## src/rtl/cpu8_pkg.sv

```systemverilog
// Shared opcode, field and state definitions for the 8-bit CPU sequencer.
// CPU8_SINGLE_STEP_EN adds the PAUSE state used for single stepping.
package cpu8_pkg;
    localparam int ALU_SEL_W = 3;

    // Instruction byte layout: [7:5] opcode, [4:3] rd, [2:1] rs, [0] unused
    localparam int OPC_LSB = 5;
    localparam int RD_LSB  = 3;
    localparam int RS_LSB  = 1;

    localparam logic [2:0] OP_ALU0 = 3'd0;
    localparam logic [2:0] OP_ALU1 = 3'd1;
    localparam logic [2:0] OP_ALU2 = 3'd2;
    localparam logic [2:0] OP_ALU3 = 3'd3;
    localparam logic [2:0] OP_ALU4 = 3'd4;
    localparam logic [2:0] OP_ALU5 = 3'd5;
    localparam logic [2:0] OP_LDI  = 3'd6;
    localparam logic [2:0] OP_HALT = 3'd7;

    typedef enum logic [2:0] {
        ST_FETCH  = 3'd0,
        ST_DECODE = 3'd1,
        ST_EXEC   = 3'd2,
        ST_IMM    = 3'd3,
        ST_WB     = 3'd4,
        ST_HALT   = 3'd5
`ifdef CPU8_SINGLE_STEP_EN
        , ST_PAUSE = 3'd6
`endif
    } state_t;

    typedef enum logic [1:0] {
        CLS_ALU  = 2'd0,
        CLS_LDI  = 2'd1,
        CLS_HALT = 2'd2
    } opclass_t;
endpackage

```

## src/rtl/cpu8_instr_decode.sv

```systemverilog
// Combinational instruction-byte decoder: opcode class, register fields, ALU select.
module cpu8_instr_decode
    import cpu8_pkg::*;
#(
    parameter int REG_AW = 2
) (
    input  logic [7:0]           ir,
    output logic [2:0]           opcode,
    output opclass_t             opclass,
    output logic [REG_AW-1:0]    rd,
    output logic [REG_AW-1:0]    rs,
    output logic [ALU_SEL_W-1:0] alu_sel
);
    always_comb begin
        opcode  = ir[OPC_LSB +: 3];
        rd      = ir[RD_LSB +: REG_AW];
        rs      = ir[RS_LSB +: REG_AW];
        opclass = CLS_ALU;
        alu_sel = '0;
        case (opcode)
            OP_LDI:  opclass = CLS_LDI;
            OP_HALT: opclass = CLS_HALT;
            default: alu_sel = opcode;  // only 0..5 ever reach the ALU mux
        endcase
    end
endmodule

```

## src/rtl/cpu8_control_seq.sv

```systemverilog
// Fetch/decode/execute sequencer: pc, instruction fetch handshake, RF/WB controls.
// Define CPU8_SINGLE_STEP_EN to add the step input and PAUSE state after each WB.
module cpu8_control_seq
    import cpu8_pkg::*;
#(
    parameter int PC_W   = 8,
    parameter int REG_AW = 2
) (
    input  logic                 clk,
    input  logic                 reset,
`ifdef CPU8_SINGLE_STEP_EN
    input  logic                 step,
`endif
    output logic                 imem_req,
    output logic [PC_W-1:0]      imem_addr,
    input  logic                 imem_valid,
    input  logic [7:0]           imem_data,
    output logic [ALU_SEL_W-1:0] alu_sel,
    output logic [REG_AW-1:0]    rf_raddr_a,
    output logic [REG_AW-1:0]    rf_raddr_b,
    output logic                 rf_we,
    output logic [REG_AW-1:0]    rf_waddr,
    output logic                 wb_sel,
    output logic [7:0]           imm_out,
    output logic [PC_W-1:0]      pc,
    output logic                 halted
);
    state_t                 state, state_nx;
    logic [7:0]             ir;
    logic                   rst_q;
    logic                   ir_ld, imm_ld;
    logic [2:0]             opcode;
    opclass_t               opclass;
    logic [REG_AW-1:0]      rd, rs;
    logic [ALU_SEL_W-1:0]   dec_alu_sel;

    cpu8_instr_decode #(.REG_AW(REG_AW)) u_dec (
        .ir      (ir),
        .opcode  (opcode),
        .opclass (opclass),
        .rd      (rd),
        .rs      (rs),
        .alu_sel (dec_alu_sel)
    );

    always_ff @(posedge clk) begin
        if (reset) begin
            state   <= ST_FETCH;
            pc      <= '0;
            ir      <= '0;
            imm_out <= '0;
            rst_q   <= 1'b1;
        end else begin
            state <= state_nx;
            rst_q <= 1'b0;
            if (ir_ld) begin
                ir <= imem_data;
                pc <= pc + 1'b1;
            end
            if (imm_ld) begin
                imm_out <= imem_data;
                pc      <= pc + 1'b1;
            end
        end
    end

    // rst_q keeps imem_req low for the cycles reset is being applied, even though
    // the state register already reads FETCH; all outputs stay registered-only.
    always_comb begin
        imem_req   = ((state == ST_FETCH) || (state == ST_IMM)) && !rst_q;
        imem_addr  = pc;
        alu_sel    = '0;
        rf_raddr_a = '0;
        rf_raddr_b = '0;
        rf_we      = 1'b0;
        rf_waddr   = '0;
        wb_sel     = 1'b0;
        halted     = (state == ST_HALT);
        if ((state == ST_EXEC) || (state == ST_WB)) begin
            alu_sel    = dec_alu_sel;
            rf_raddr_a = rd;
            rf_raddr_b = rs;
        end
        if (state == ST_WB) begin
            rf_we    = 1'b1;
            rf_waddr = rd;
            wb_sel   = (opclass == CLS_LDI);
        end
    end

    always_comb begin
        state_nx = state;
        ir_ld    = 1'b0;
        imm_ld   = 1'b0;
        case (state)
            ST_FETCH: if (imem_req && imem_valid) begin
                ir_ld    = 1'b1;
                state_nx = ST_DECODE;
            end
            ST_DECODE: begin
                case (opclass)
                    CLS_HALT: state_nx = ST_HALT;
                    CLS_LDI:  state_nx = ST_IMM;
                    default:  state_nx = ST_EXEC;
                endcase
            end
            ST_EXEC: state_nx = ST_WB;
            ST_IMM: if (imem_req && imem_valid) begin
                imm_ld   = 1'b1;
                state_nx = ST_WB;
            end
`ifdef CPU8_SINGLE_STEP_EN
            ST_WB:    state_nx = ST_PAUSE;
            ST_PAUSE: if (step) state_nx = ST_FETCH;
`else
            ST_WB:    state_nx = ST_FETCH;
`endif
            ST_HALT:  state_nx = ST_HALT;
            default:  state_nx = ST_FETCH;
        endcase
    end
endmodule

```

## config.mk

```make
export PLATFORM = ihp-sg13g2
export DESIGN_NAME = cpu8_control_seq
export DESIGN_NICKNAME = d
export VERILOG_FILES = /design/src/rtl/cpu8_pkg.sv /design/src/rtl/cpu8_instr_decode.sv /design/src/rtl/cpu8_control_seq.sv
export SDC_FILE = /design/constraint.sdc
export NUM_CORES = 1
export LEC_CHECK = 0
export BUFFER_PORTS_ARGS = -buffer_cell sg13g2_buf_4
export CELL_PAD_IN_SITES_DETAIL_PLACEMENT = 0
export CELL_PAD_IN_SITES_GLOBAL_PLACEMENT = 1
export CORE_UTILIZATION = 37
export CTS_CLUSTER_DIAMETER = 100
export DETAILED_ROUTE_END_ITERATION = 10
export GPL_ROUTABILITY_DRIVEN = 0
export PLACE_DENSITY_LB_ADDON = 0.1
export SYNTH_ARGS = -nofsm -noshare
export SYNTH_HDL_FRONTEND = slang
export SYNTH_SLANG_ARGS = --single-unit
```

## constraint.sdc

```tcl
create_clock -name clk -period 1 [get_ports clk]
set_clock_uncertainty 0.1 [all_clocks]
set_input_delay 0.05 -clock clk [delete_from_list [all_inputs] [get_ports clk]]
set_output_delay 0.05 -clock clk [all_outputs]
set_load 0.01 [all_outputs]
```

### Word-level counts from Yosys, hierarchy flattened

Cells that the tools add are included.
W data, S select, Z words.

| storage, ports and cells | value |
|---|---|
| logic and storage cells | 44 |
| output and inout bits | 37 |
| flip-flop bits (word level) | 28 |
| input bits | 11 |

| operators by class | value |
|---|---|
| equality and inequality tests | 11 |
| reductions and logical operators | 9 |
| multiplexer cells | 18 |
| add/sub/neg operators | 1 |

Operators by type and width:

| kind | number |
|---|---|
| $mux W8 | 2 |
| $pmux W3 S5 | 1 |
| $eq A3 B3 Y1 const B | 4 |
| $mux W3 | 4 |
| $add A8 B1 Y8 const B | 1 |
| $eq A3 B2 Y1 const B | 2 |
| $mux W1 | 6 |
| $mux W2 | 3 |
| $pmux W3 S2 | 1 |
| $ne A2 B1 Y1 const B | 2 |
| $pmux W2 S2 | 1 |
| $eq A3 B1 Y1 const B | 1 |
| $logic_not A3 Y1 | 1 |
| $eq A2 B1 Y1 const B | 1 |
| $eq A2 B2 Y1 const B | 1 |
| $logic_and A1 B1 Y1 | 2 |
| $logic_or A1 B1 Y1 | 2 |
| $reduce_and A2 Y1 | 1 |
| $reduce_bool A2 Y1 | 1 |
| $reduce_or A2 Y1 | 1 |
| $logic_not A1 Y1 | 1 |

### Longest topological paths before layout

Gate-level depths: netlist of the first run.

| logic depth | value |
|---|---|
| depth after elaboration | 8 |
| mapped depth | 6 |
| mapped depth without buffers | 4 |

### Modules after synthesis

Synthesis of the first run repeated with hierarchy kept, for this count alone.

| unflattened totals | value |
|---|---|
| cell total of the unflattened synthesis | 158 |
| area total of the unflattened synthesis | 2748.8 um2 |

By module, submodules not included:

| module | area an instance (um2) | sequential area each (um2) | cells an instance | instances |
|---|---|---|---|---|
| cpu8_control_seq | 2640.0 | 1371.7 | 145 | 1 |
| cpu8_instr_decode | 108.9 | 0.0 | 13 | 1 |

### Worst setup path before layout of the first run

No wires, ideal clock.

| timing | value |
|---|---|
| path kind | flip-flop to flip-flop |
| start | register state[0] |
| end | register pc[5] (netlist: imem_addr[5]) |
| clock period less this slack | 1071 ps |
| path slack | -71 ps |
| setup time | 122 ps |
| cell stages (with the launch flop) | 6 |
| required time | 778 ps |
| arrival time | 849 ps |
| path buffers | 1 |
| path through | dfrbpq_1 buf_8 xnor2_1 and3_2 and3_1 mux2_1 |

| between the ends | value |
|---|---|
| word-level cells in the longest chain between the ends | 7 |
| elaborated cells between the ends (all ways) | 10 |
| classes of those cells | 1 x eq/ne; 4 x mux; 5 x reduce/logical |

Ends and longest elaborated chain:

| element | line | RTL |
|---|---|---|
| start: declaration | cpu8_control_seq.sv:28 | `state_t state, state_nx;` |
| start signal: assignment | cpu8_control_seq.sv:54 | `state <= state_nx;` |
| $eq A3 B2 Y1 / $logic_not A3 Y1 (equally long branches) | cpu8_control_seq.sv:70, cpu8_control_seq.sv:95 |  |
| $logic_or A1 B1 Y1 | cpu8_control_seq.sv:70 | `imem_req = ((state == ST_FETCH) \|\| (state == ST_IMM)) && !rst_q;` |
| $logic_and A1 B1 Y1 | cpu8_control_seq.sv:70 |  |
| $logic_and A1 B1 Y1 | cpu8_control_seq.sv:96, cpu8_control_seq.sv:108 |  |
| $mux W1 | cpu8_control_seq.sv:96, cpu8_control_seq.sv:108 |  |
| $mux W1 | cpu8_control_seq.sv:95 | `case (state)` |
| $mux W8 / $reduce_bool A2 Y1 (equally long branches) | -- |  |
| end signal: assignment | cpu8_control_seq.sv:58 | `pc <= pc + 1'b1;` |
| end signal: assignment | cpu8_control_seq.sv:62 | `pc <= pc + 1'b1;` |
| end: declaration | cpu8_control_seq.sv:25 | `output logic [PC_W-1:0] pc,` |

Parallel ways exist; a longest one is shown, timed or not.
A chain may end at the register's enable or synchronous reset.

### Worst setup path in the final report of the first run

| timing | value |
|---|---|
| start | register state[1] |
| end | output port alu_sel[0] |

| between the ends | value |
|---|---|
| word-level cells in the longest chain between the ends | 3 |
| elaborated cells between the ends (all ways) | 4 |
| classes of those cells | 2 x eq/ne; 1 x mux; 1 x reduce/logical |

Ends and longest elaborated chain:

| element | line | RTL |
|---|---|---|
| $eq A3 B2 Y1 / $eq A3 B3 Y1 (equally long branches) | cpu8_control_seq.sv:79 | `if ((state == ST_EXEC) \|\| (state == ST_WB)) begin` |
| $logic_or A1 B1 Y1 * | cpu8_control_seq.sv:79 |  |
| $mux W3 * | cpu8_control_seq.sv:79 |  |
| end: declaration | cpu8_control_seq.sv:18 | `output logic [ALU_SEL_W-1:0] alu_sel,` |

Every way passes the cells marked *; elsewhere a longest branch is shown, timed or not.

==> results of run 1 <==
==> critical path, cell delays in order, from the launching register on <==
cell,delay [ns]
dfrbpq_2,0.20
buf_8,0.08
nand2b_2,0.12
a21oi_2,0.09
buf_1,0.08
and3_1,0.12
buf_4,0.09
==> synthesized netlist by cell type <==
cell	count	share of area [%]
a21o_1	1	0.49
a21oi_1	4	1.4
and2_1	11	3.8
and3_1	3	1.5
and3_2	1	0.49
and4_1	1	0.56
buf_1	12	3.3
buf_2	1	0.35
buf_8	2	1.8
dfrbpq_1	27	51
inv_1	1	0.21
mux2_1	19	13
nand2_1	3	0.83
nand2b_1	4	1.4
nand3_1	4	1.4
nand4_1	4	1.7
nor2_1	13	3.6
nor2b_1	25	8.7
nor4_1	2	0.83
o21ai_1	2	0.70
tiehi	1	0.28
xnor2_1	3	1.7
xor2_1	2	1.1
==> metal layers <==
layer | wire length [microns] | GRT usage, % | share of wire [%]
Metal4 | 64 | 0 | 1.2
Metal5 | 0 | 0 | 0
Metal2 | 3200 | 15.5 | 59
Metal3 | 2130 | 8.26 | 39
==> state kept, by name, summed over array words and instances, names as in the netlist <==
name and count:
imem_addr 8, rst_q 1, state 3, imm_out 8, ir 7
==> through the flow <==
| stage | area (sq um) | hold WS, ns |
|---|---|---|
| 5_1_grt | 3950 | 0.000626 |
| 4_1_cts | 3850 | 0.000169 |
| 6_report | 3950 | 0.00941 |
| 3_5_place_dp | 3570 | 0.112 |
| 2_1_floorplan | 2810 | -0.0178 |
| 3_3_place_gp | 3570 | 0.110 |
==> repair_timing <==
| item | in CTS | in global routing |
|---|---|---|
| hold buffers | 2 | 1 |
| gates resized for setup | 15 | 17 |
| hold endpoints to repair | 4 | 1 |
| pin swaps | 11 | 9 |
| setup buffers | 14 | 6 |
| endpoints found under the setup margin | 35 | 38 |
==> power by group through the flow <==
stage / Sequential, W / Clock [W] / Combinational (W)
finish: 0.00150 / 0.000420 / 0.000207
global route: 0.00150 / 0.000486 / 0.000228
CTS: 0.00150 / 0.000445 / 0.000191
detailed placement: 0.00152 / 0 / 0.000170
global placement: 0.00152 / 0 / 0.000169
floorplan: 0.00152 / 0 / 0.0000965
==> cell type report <==
| type | instances | share of cell area (%) |
|---|---|---|
| tie | 27 | 4.96 |
| clock inverter | 1 | 0.138 |
| inverter | 1 | 0.138 |
| timing repair buffer | 90 | 29.1 |
| sequential | 27 | 33.6 |
| multi-input combinational | 102 | 30.2 |
| clock buffer | 5 | 1.84 |
==> cell families after synthesis <==
| family | synth area share, % |
|---|---|
| AOI/OAI and AO/OA | 2.57 |
| buffers and inverters | 5.70 |
| other | 0.278 |
| xor gates and xnor gates | 2.78 |
| and+or+nand+nor | 24.8 |
| muxes | 13.2 |
| DFF | 50.7 |
==> how the worst min path moves through the flow <==
stage	end	slack [ns]	depth (start not counted)
after detailed placement	state[2]	0.11	2
after floorplan	rst_q	-0.02	0
after global routing	ir[3]	0.0006	3
final	ir[2]	0.009	3
after CTS	ir[2]	0.0002	3
after global placement	state[2]	0.11	2
==> results.json, run 1 <==
{
  "outcome": "finished with violations",
  "violations": "setup timing",
  "max_freq_ghz": 0.884,
  "cts_made_buffers": 5,
  "worstReg2RegEnd": "imm_out[4]",
  "ios": 48,
  "design.die.area_sq_um": 14200,
  "cts_tree": "built",
  "final_cell_mix": "buf_4 (52), tiehi (27), buf_1 (25)",
  "clock_latency_ns": 0.20,
  "min_from": "imem_data[2]",
  "sequentialPowerShare_pct": 70.5,
  "drv_cap": 0,
  "regToRegStartpoint": "state[1]",
  "postLayoutSetupSlackWorst_ns": -0.131,
  "clk_path_buf_depth": 2,
  "drv_fanout": 0,
  "vias_per_cell": 4.78,
  "fin_crit_sh_pct": 113,
  "crit_type": "flip-flop to primary output",
  "r2r_slack_ns": -0.12,
  "multi_input_area_sq_um": 1200,
  "critPathLaunch": "state[1]",
  "min_period_ns": 1.13,
  "cts_sinks": 27,
  "die_w_microns": 119,
  "setup_viol_count_final": 34,
  "slew-limit-headroom_pct": 92.5,
  "antenna_found_initial": 0,
  "grt_usage_pct": 5.72,
  "power.share.clock_pct": 19.8,
  "nFillCells": 365,
  "yosys_register_bits": 27,
  "pre_cts_ws_ns": -0.128,
  "syn_area_per_cell_sq_um": 17.9,
  "final_layout_size_suffix_gt1_share_pct": 34.0,
  "slew_viol_final": 0,
  "end_kind": "primary output",
  "remaining_drc_errors": 0,
  "reg2reg_depth": 6,
  "vias": 1210,
  "rows": 21,
  "crit_path_end": "alu_sel[0]",
  "grt_start_max_net_pins": 9,
  "place_inst": 232,
  "combPwrFrac_pct": 9.7,
  "die_h_microns": 119,
  "clkTransAtPathRegs_ns": 0.05,
  "area_delta_synth_final_pct": 51.5,
  "nets": 265,
  "overflow": 0,
  "netlist_area_sq_um": 2610,
  "initial_core_util_pct": 39.4,
  "drt_iter0_markers": 53,
  "finalHoldViolCount": 0,
  "setup_tns_ns": -2.71,
  "yosys_warnings": 1,
  "cellLeakagePower_nw": 196,
  "critPathArrivalTime_ns": 0.98,
  "cts-root-buf": "buf_4",
  "vdd_drop_max_uv": 7600,
  "cp-start-kind": "flip-flop",
  "wirelength_microns": 5390,
  "htreeDepth": 2,
  "switching_share_pct": 15.6,
  "hp-class": "input pin to flip-flop",
  "fin_util_pct": 59.6,
  "final_common_cell": "buf_4",
  "coreArea_sq_um": 6630,
  "drtAntennaViolNets": 0,
  "diodes": 0,
  "drt_pre_antenna_iters": 4,
  "rsz0062_at_grt": "true",
  "yosysUniqueCellTypes": 23,
  "worst_pin_slew_ns": 0.189,
  "regArea_sq_um": 1330,
  "netlist_instances": 146,
  "power.total_w": 0.00212,
  "dp_hpwl_microns": 4200,
  "switchingPower_w": 0.000330,
  "internal-power_w": 0.00179,
  "crit_required_ns": 0.85,
  "finalNonFillerCells": 253,
  "yosysSeqAreaShare_pct": 50.7,
  "tap_cells": 0,
  "io_buffer_count": 47,
  "cp_max_fo": 4,
  "grt_pass1_wl_microns": 8870,
  "avgRoutedWirePerCell_microns": 21.3,
  "p_per_area_nw_per_um2": 537,
  "grt_pass1_vias": 1339
}
Note: power is estimated with default switching activity, not from simulation.
==> run 2, diff against run 1 <==
==> constraint.sdc (replaced) <==
create_clock -name clk -period 1 [get_ports clk]
set_clock_uncertainty 0.1 [all_clocks]
set_input_delay 0.2 -clock clk [delete_from_list [all_inputs] [get_ports clk]]
set_output_delay 0.2 -clock clk [all_outputs]
set_load 0.01 [all_outputs]
==> results.json, run 2 (synthesis results as in run 1) <==
{
  "remaining_drc_errors": 0,
  "min_period_ns": 1.23,
  "avgRoutedWirePerCell_microns": 20.9,
  "combPwrFrac_pct": 9.6,
  "slew_viol_final": 0,
  "placed_cell_area_sq_um": 3650,
  "wirelength_microns": 5390,
  "power.total_w": 0.00216,
  "fin_crit_sh_pct": 123,
  "metal3_length_microns": 2160,
  "cts_sinks": 27,
  "slew-limit-headroom_pct": 93.2,
  "area_delta_synth_final_pct": 51.9,
  "r2r_slack_ns": -0.23,
  "design.die.area_sq_um": 14200,
  "vias_per_cell": 4.66,
  "cellLeakagePower_nw": 194,
  "cp-start-kind": "flip-flop",
  "nFillCells": 368,
  "cp_max_fo": 7,
  "die_h_microns": 119,
  "critPathArrivalTime_ns": 1.21,
  "htreeDepth": 2,
  "cts_tree": "built",
  "finalHoldViolCount": 0,
  "sequentialPowerShare_pct": 69.3,
  "drt_pre_antenna_iters": 4,
  "final_common_cell": "buf_4",
  "cts-root-buf": "buf_4",
  "antenna_found_initial": 0,
  "vias": 1202,
  "die_w_microns": 119,
  "worstReg2RegEnd": "ir[5]",
  "reg2reg_depth": 8,
  "drtAntennaViolNets": 0,
  "grt_pass1_wl_microns": 8770,
  "clkTransAtPathRegs_ns": 0.05,
  "drv_fanout": 0,
  "setup_viol_count_final": 37,
  "drv_cap": 0,
  "min_from": "reset",
  "max_freq_ghz": 0.814,
  "clock_latency_ns": 0.20,
  "crit_required_ns": 0.98,
  "regToRegStartpoint": "state[2]",
  "clk_path_buf_depth": 2,
  "io_buffer_count": 47,
  "final_area_sq_um": 3960,
  "tap_cells": 0,
  "final_cell_mix": "buf_4 (51), buf_1 (33), tiehi (27)",
  "dp_hpwl_microns": 4390,
  "finalNonFillerCells": 258,
  "grt_pass1_vias": 1407,
  "wirelength_metal2_microns": 3210,
  "metal4_length_microns": 22,
  "postLayoutSetupSlackWorst_ns": -0.228,
  "crit_type": "flip-flop to flip-flop",
  "drt_iter0_markers": 57,
  "hold_depth": 1,
  "vdd_drop_max_uv": 4950,
  "initial_core_util_pct": 39.4,
  "holdWs_ns": 0.0213,
  "outcome": "finished with violations",
  "end_kind": "flip-flop",
  "nets": 268,
  "rows": 21,
  "p_per_area_nw_per_um2": 545,
  "internal-power_w": 0.00181,
  "overflow": 0,
  "grt_usage_pct": 5.53,
  "coreArea_sq_um": 6630,
  "worst_pin_slew_ns": 0.170,
  "cts_made_buffers": 5,
  "whs_endpoint": "rst_q",
  "power.share.clock_pct": 21.1,
  "rsz0062_at_grt": "true",
  "ios": 48,
  "diodes": 0,
  "hp-class": "input pin to flip-flop",
  "place_inst": 241,
  "final_layout_size_suffix_gt1_share_pct": 33.7,
  "violations": "setup timing",
  "switching_share_pct": 16.0,
  "switchingPower_w": 0.000345,
  "grt_start_max_net_pins": 9
}
run 2: cell count changes in the layout (fill, tap and decap cells not counted):
cell,before,now
nand2_2,1,0
nand2_1,2,3
buf_4,52,51
a21oi_2,1,2
buf_1,25,33
a21oi_1,3,2
buf_2,8,9
nor2b_2,7,8
nor2b_1,18,17
dlygate4sd3_1,3,0
run 2: layout make-up:
cell class	instances	area [sq um]	area share (%)
Timing Repair Buffer	93	1140	28.8
Clock inverter	1	5.44	0.137
Tie cell	27	196	4.95
Clock buffer	7	87.1	2.20
Inverter	1	5.44	0.137
Multi-Input combinational cell	102	1200	30.3
Sequential cell	27	1330	33.5
run 2: power groups by stage:
stage | sequential, W | combinational, W | clock, W
final | 0.00150 | 0.000207 | 0.000455
after global routing | 0.00150 | 0.000227 | 0.000512
after CTS | 0.00149 | 0.000192 | 0.000471
after detailed placement | 0.00152 | 0.000180 | 0
after global placement | 0.00152 | 0.000176 | 0
after floorplan | 0.00152 | 0.0000965 | 0
run 2: metrics by stage:
step | setup TNS (ns) | worst slack (ns) | utilization (%)
floorplan | -0.241 | -0.0684 | -
global route | -8.68 | -0.302 | 59.8
finish | -6.19 | -0.228 | 59.8
global placement | -1.75 | -0.114 | 55.0
CTS | -5.89 | -0.234 | 58.5
detailed placement | -2.36 | -0.125 | 55.0
run 2: what timing repair did:
action / in CTS / in global routing
resized for setup: 14 / 18
setup buffers: 9 / 4
pin swaps: 11 / 5
endpoints found under the setup margin: 36 / 39
hold buffers: 0 / 0
hold endpoints to repair: 0 / 0
run 2: worst max path at each step:
stage / to / slack, ns / depth (start not counted) / start
after floorplan: imem_addr[7] / -0.07 / 5 / state[1]
after global placement: imem_addr[7] / -0.11 / 5 / imem_valid
after detailed placement: imem_addr[6] / -0.13 / 5 / imem_valid
after CTS: alu_sel[2] / -0.23 / 5 / state[1]
after global routing: ir[6] / -0.30 / 8 / state[2]
final: ir[5] / -0.23 / 8 / state[2]
run 2: critical path: stages, from the launching register on:
cell and delay [ns]:
dfrbpq_2 0.21, buf_4 0.08, buf_8 0.07, nor2_2 0.08
buf_1 0.09, nand3_1 0.13, buf_8 0.13, mux2_1 0.13
nor2b_1 0.10
run 2: metal layers:
layer,vias up,GRT usage [%],share of wire [%]
Metal1,696,-,-
Metal2,496,14.2,60
Metal3,10,8.61,40
Metal4,0,0,0.41
Metal5,-,0,0
==> run 3, diff against run 2 <==
--- a/config.mk
+++ b/config.mk
@@ -13,6 +13,7 @@
 export DETAILED_ROUTE_END_ITERATION = 10
 export GPL_ROUTABILITY_DRIVEN = 0
 export PLACE_DENSITY_LB_ADDON = 0.1
+export REMOVE_ABC_BUFFERS = 1
 export SYNTH_ARGS = -nofsm -noshare
 export SYNTH_HDL_FRONTEND = slang
 export SYNTH_SLANG_ARGS = --single-unit
==> results.json, run 3 (synthesis results as in run 1) <==
{
  "reg2reg_depth": 5,
  "fin_crit_sh_pct": 125,
  "clkTransAtPathRegs_ns": 0.05,
  "cts_made_buffers": 5,
  "p_per_area_nw_per_um2": 548,
  "rsz0062_at_grt": "true",
  "nets": 267,
  "hold_depth": 2,
  "drt_pre_antenna_iters": 4,
  "max_freq_ghz": 0.800,
  "vdd_drop_max_uv": 16800,
  "coreArea_sq_um": 6630,
  "min_period_ns": 1.25,
  "drv_cap": 0,
  "whs_endpoint": "imm_out[7]",
  "vias_per_cell": 4.72,
  "cpMaxStageDelayCell": "dfrbpq_2",
  "critPathLaunch": "state[2]",
  "overflow": 0,
  "ios": 48,
  "initial_core_util_pct": 39.4,
  "cts-root-buf": "buf_4",
  "clock_latency_ns": 0.19,
  "dp_hpwl_microns": 4370,
  "io_buffer_count": 47,
  "cp-start-kind": "flip-flop",
  "final_layout_size_suffix_gt1_share_pct": 28.2,
  "worst_pin_slew_ns": 0.166,
  "cts_tree": "built",
  "wirelength_microns": 5580,
  "slew_viol_final": 0,
  "final_common_cell": "buf_4",
  "crit_type": "flip-flop to primary output",
  "cp_max_fo": 5,
  "place_inst": 239,
  "drt_iter0_markers": 61,
  "min_from": "reset",
  "htreeDepth": 2,
  "design.die.area_sq_um": 14200,
  "outcome": "finished with violations",
  "avgRoutedWirePerCell_microns": 21.9,
  "worstReg2RegEnd": "imem_addr[6]",
  "cts_sinks": 27,
  "antenna_found_initial": 0,
  "finalHoldViolCount": 0,
  "nFillCells": 377,
  "r2r_slack_ns": -0.17,
  "remaining_drc_errors": 0,
  "cts_hold_buffers": 0,
  "crit_required_ns": 0.70,
  "die_h_microns": 119,
  "crit_chain": "nand2b_2 > a21oi_2 > buf_2 > and2_1 > buf_4",
  "grt_usage_pct": 5.57,
  "critPathArrivalTime_ns": 0.95,
  "grt_start_max_net_pins": 9,
  "hp-class": "input pin to flip-flop",
  "grt_pass1_wl_microns": 8600,
  "final_cell_mix": "buf_4 (52), buf_1 (36), tiehi (27)",
  "diodes": 0,
  "rows": 21,
  "end_kind": "primary output",
  "critPathMaxStageDelay_ns": 0.21,
  "regToRegStartpoint": "state[1]",
  "postLayoutSetupSlackWorst_ns": -0.250,
  "holdWs_ns": 0.0537,
  "die_w_microns": 119,
  "area_delta_synth_final_pct": 46.7,
  "finalNonFillerCells": 255,
  "tap_cells": 0,
  "cellLeakagePower_nw": 199,
  "drv_fanout": 0,
  "vias": 1204,
  "drtAntennaViolNets": 0,
  "grt_pass1_vias": 1291,
  "clk_path_buf_depth": 2,
  "violations": "setup timing",
  "setup_viol_count_final": 37,
  "slew-limit-headroom_pct": 93.4
}
-- run 3: report_power, final --
group	total (W)	internal (W)	switching (W)
combinational	0.000187	0.000104	0.0000831
sequential	0.00150	0.00149	0.0000123
clock	0.000412	0.000188	0.000224
total	0.00210	0.00178	0.000319
-- run 3: timing repair --
action / in CTS / in global routing
gates resized for setup: 7 / 9
setup endpoints to repair: 34 / 38
pin swaps: 8 / 7
setup buffers: 10 / 3
-- run 3: layout make-up --
class / count / area (sq um) / area share [%]
multi-input cells: 102 / 1170 / 30.5
repair buffers: 92 / 1050 / 27.5
clock buffers: 5 / 72.6 / 1.90
inverters: 1 / 5.44 / 0.142
tie cells: 27 / 196 / 5.12
flip-flops and latches: 27 / 1330 / 34.7
clock inverters: 1 / 5.44 / 0.142
-- run 3: critical path, delay by kind of cell (launching register included) --
kind / cells / cell delay, ns
and+or+nand+nor: 2 / 0.22
AOI/OAI and AO/OA: 1 / 0.12
buffers and inverters: 2 / 0.21
DFF: 1 / 0.21
-- run 3: metal layers --
metal   wire length, microns  vias up  global-route usage, %  share of wire, %
Metal1                     -      689                      -                 -
Metal2                  3280      496                   14.9                59
Metal3                  2190       19                   8.13                39
Metal4                   105        0                  0.134               1.9
Metal5                     0        -                      0                 0
-- run 3: through the flow --
step	cell area [sq um]	setup slack, ns	setup TNS (ns)	util (%)	power [W]
after global routing	3830	-0.331	-7.97	57.7	0.00217
after floorplan	2650	-0.297	-3.74	-	0.00159
final	3830	-0.250	-5.27	57.7	0.00210
after CTS	3780	-0.258	-5.06	57.0	0.00211
after detailed placement	3610	-0.163	-2.90	54.4	0.00169
after global placement	3610	-0.114	-1.84	54.4	0.00169
-- run 3: worst max path at each step --
stage | to | cells past startpoint
finish | rf_raddr_a[1] | 5
global route | rf_raddr_a[1] | 5
CTS | rf_raddr_a[1] | 5
detailed placement | imem_addr[6] | 5
global placement | rf_raddr_b[0] | 5
floorplan | imm_out[0] | 4
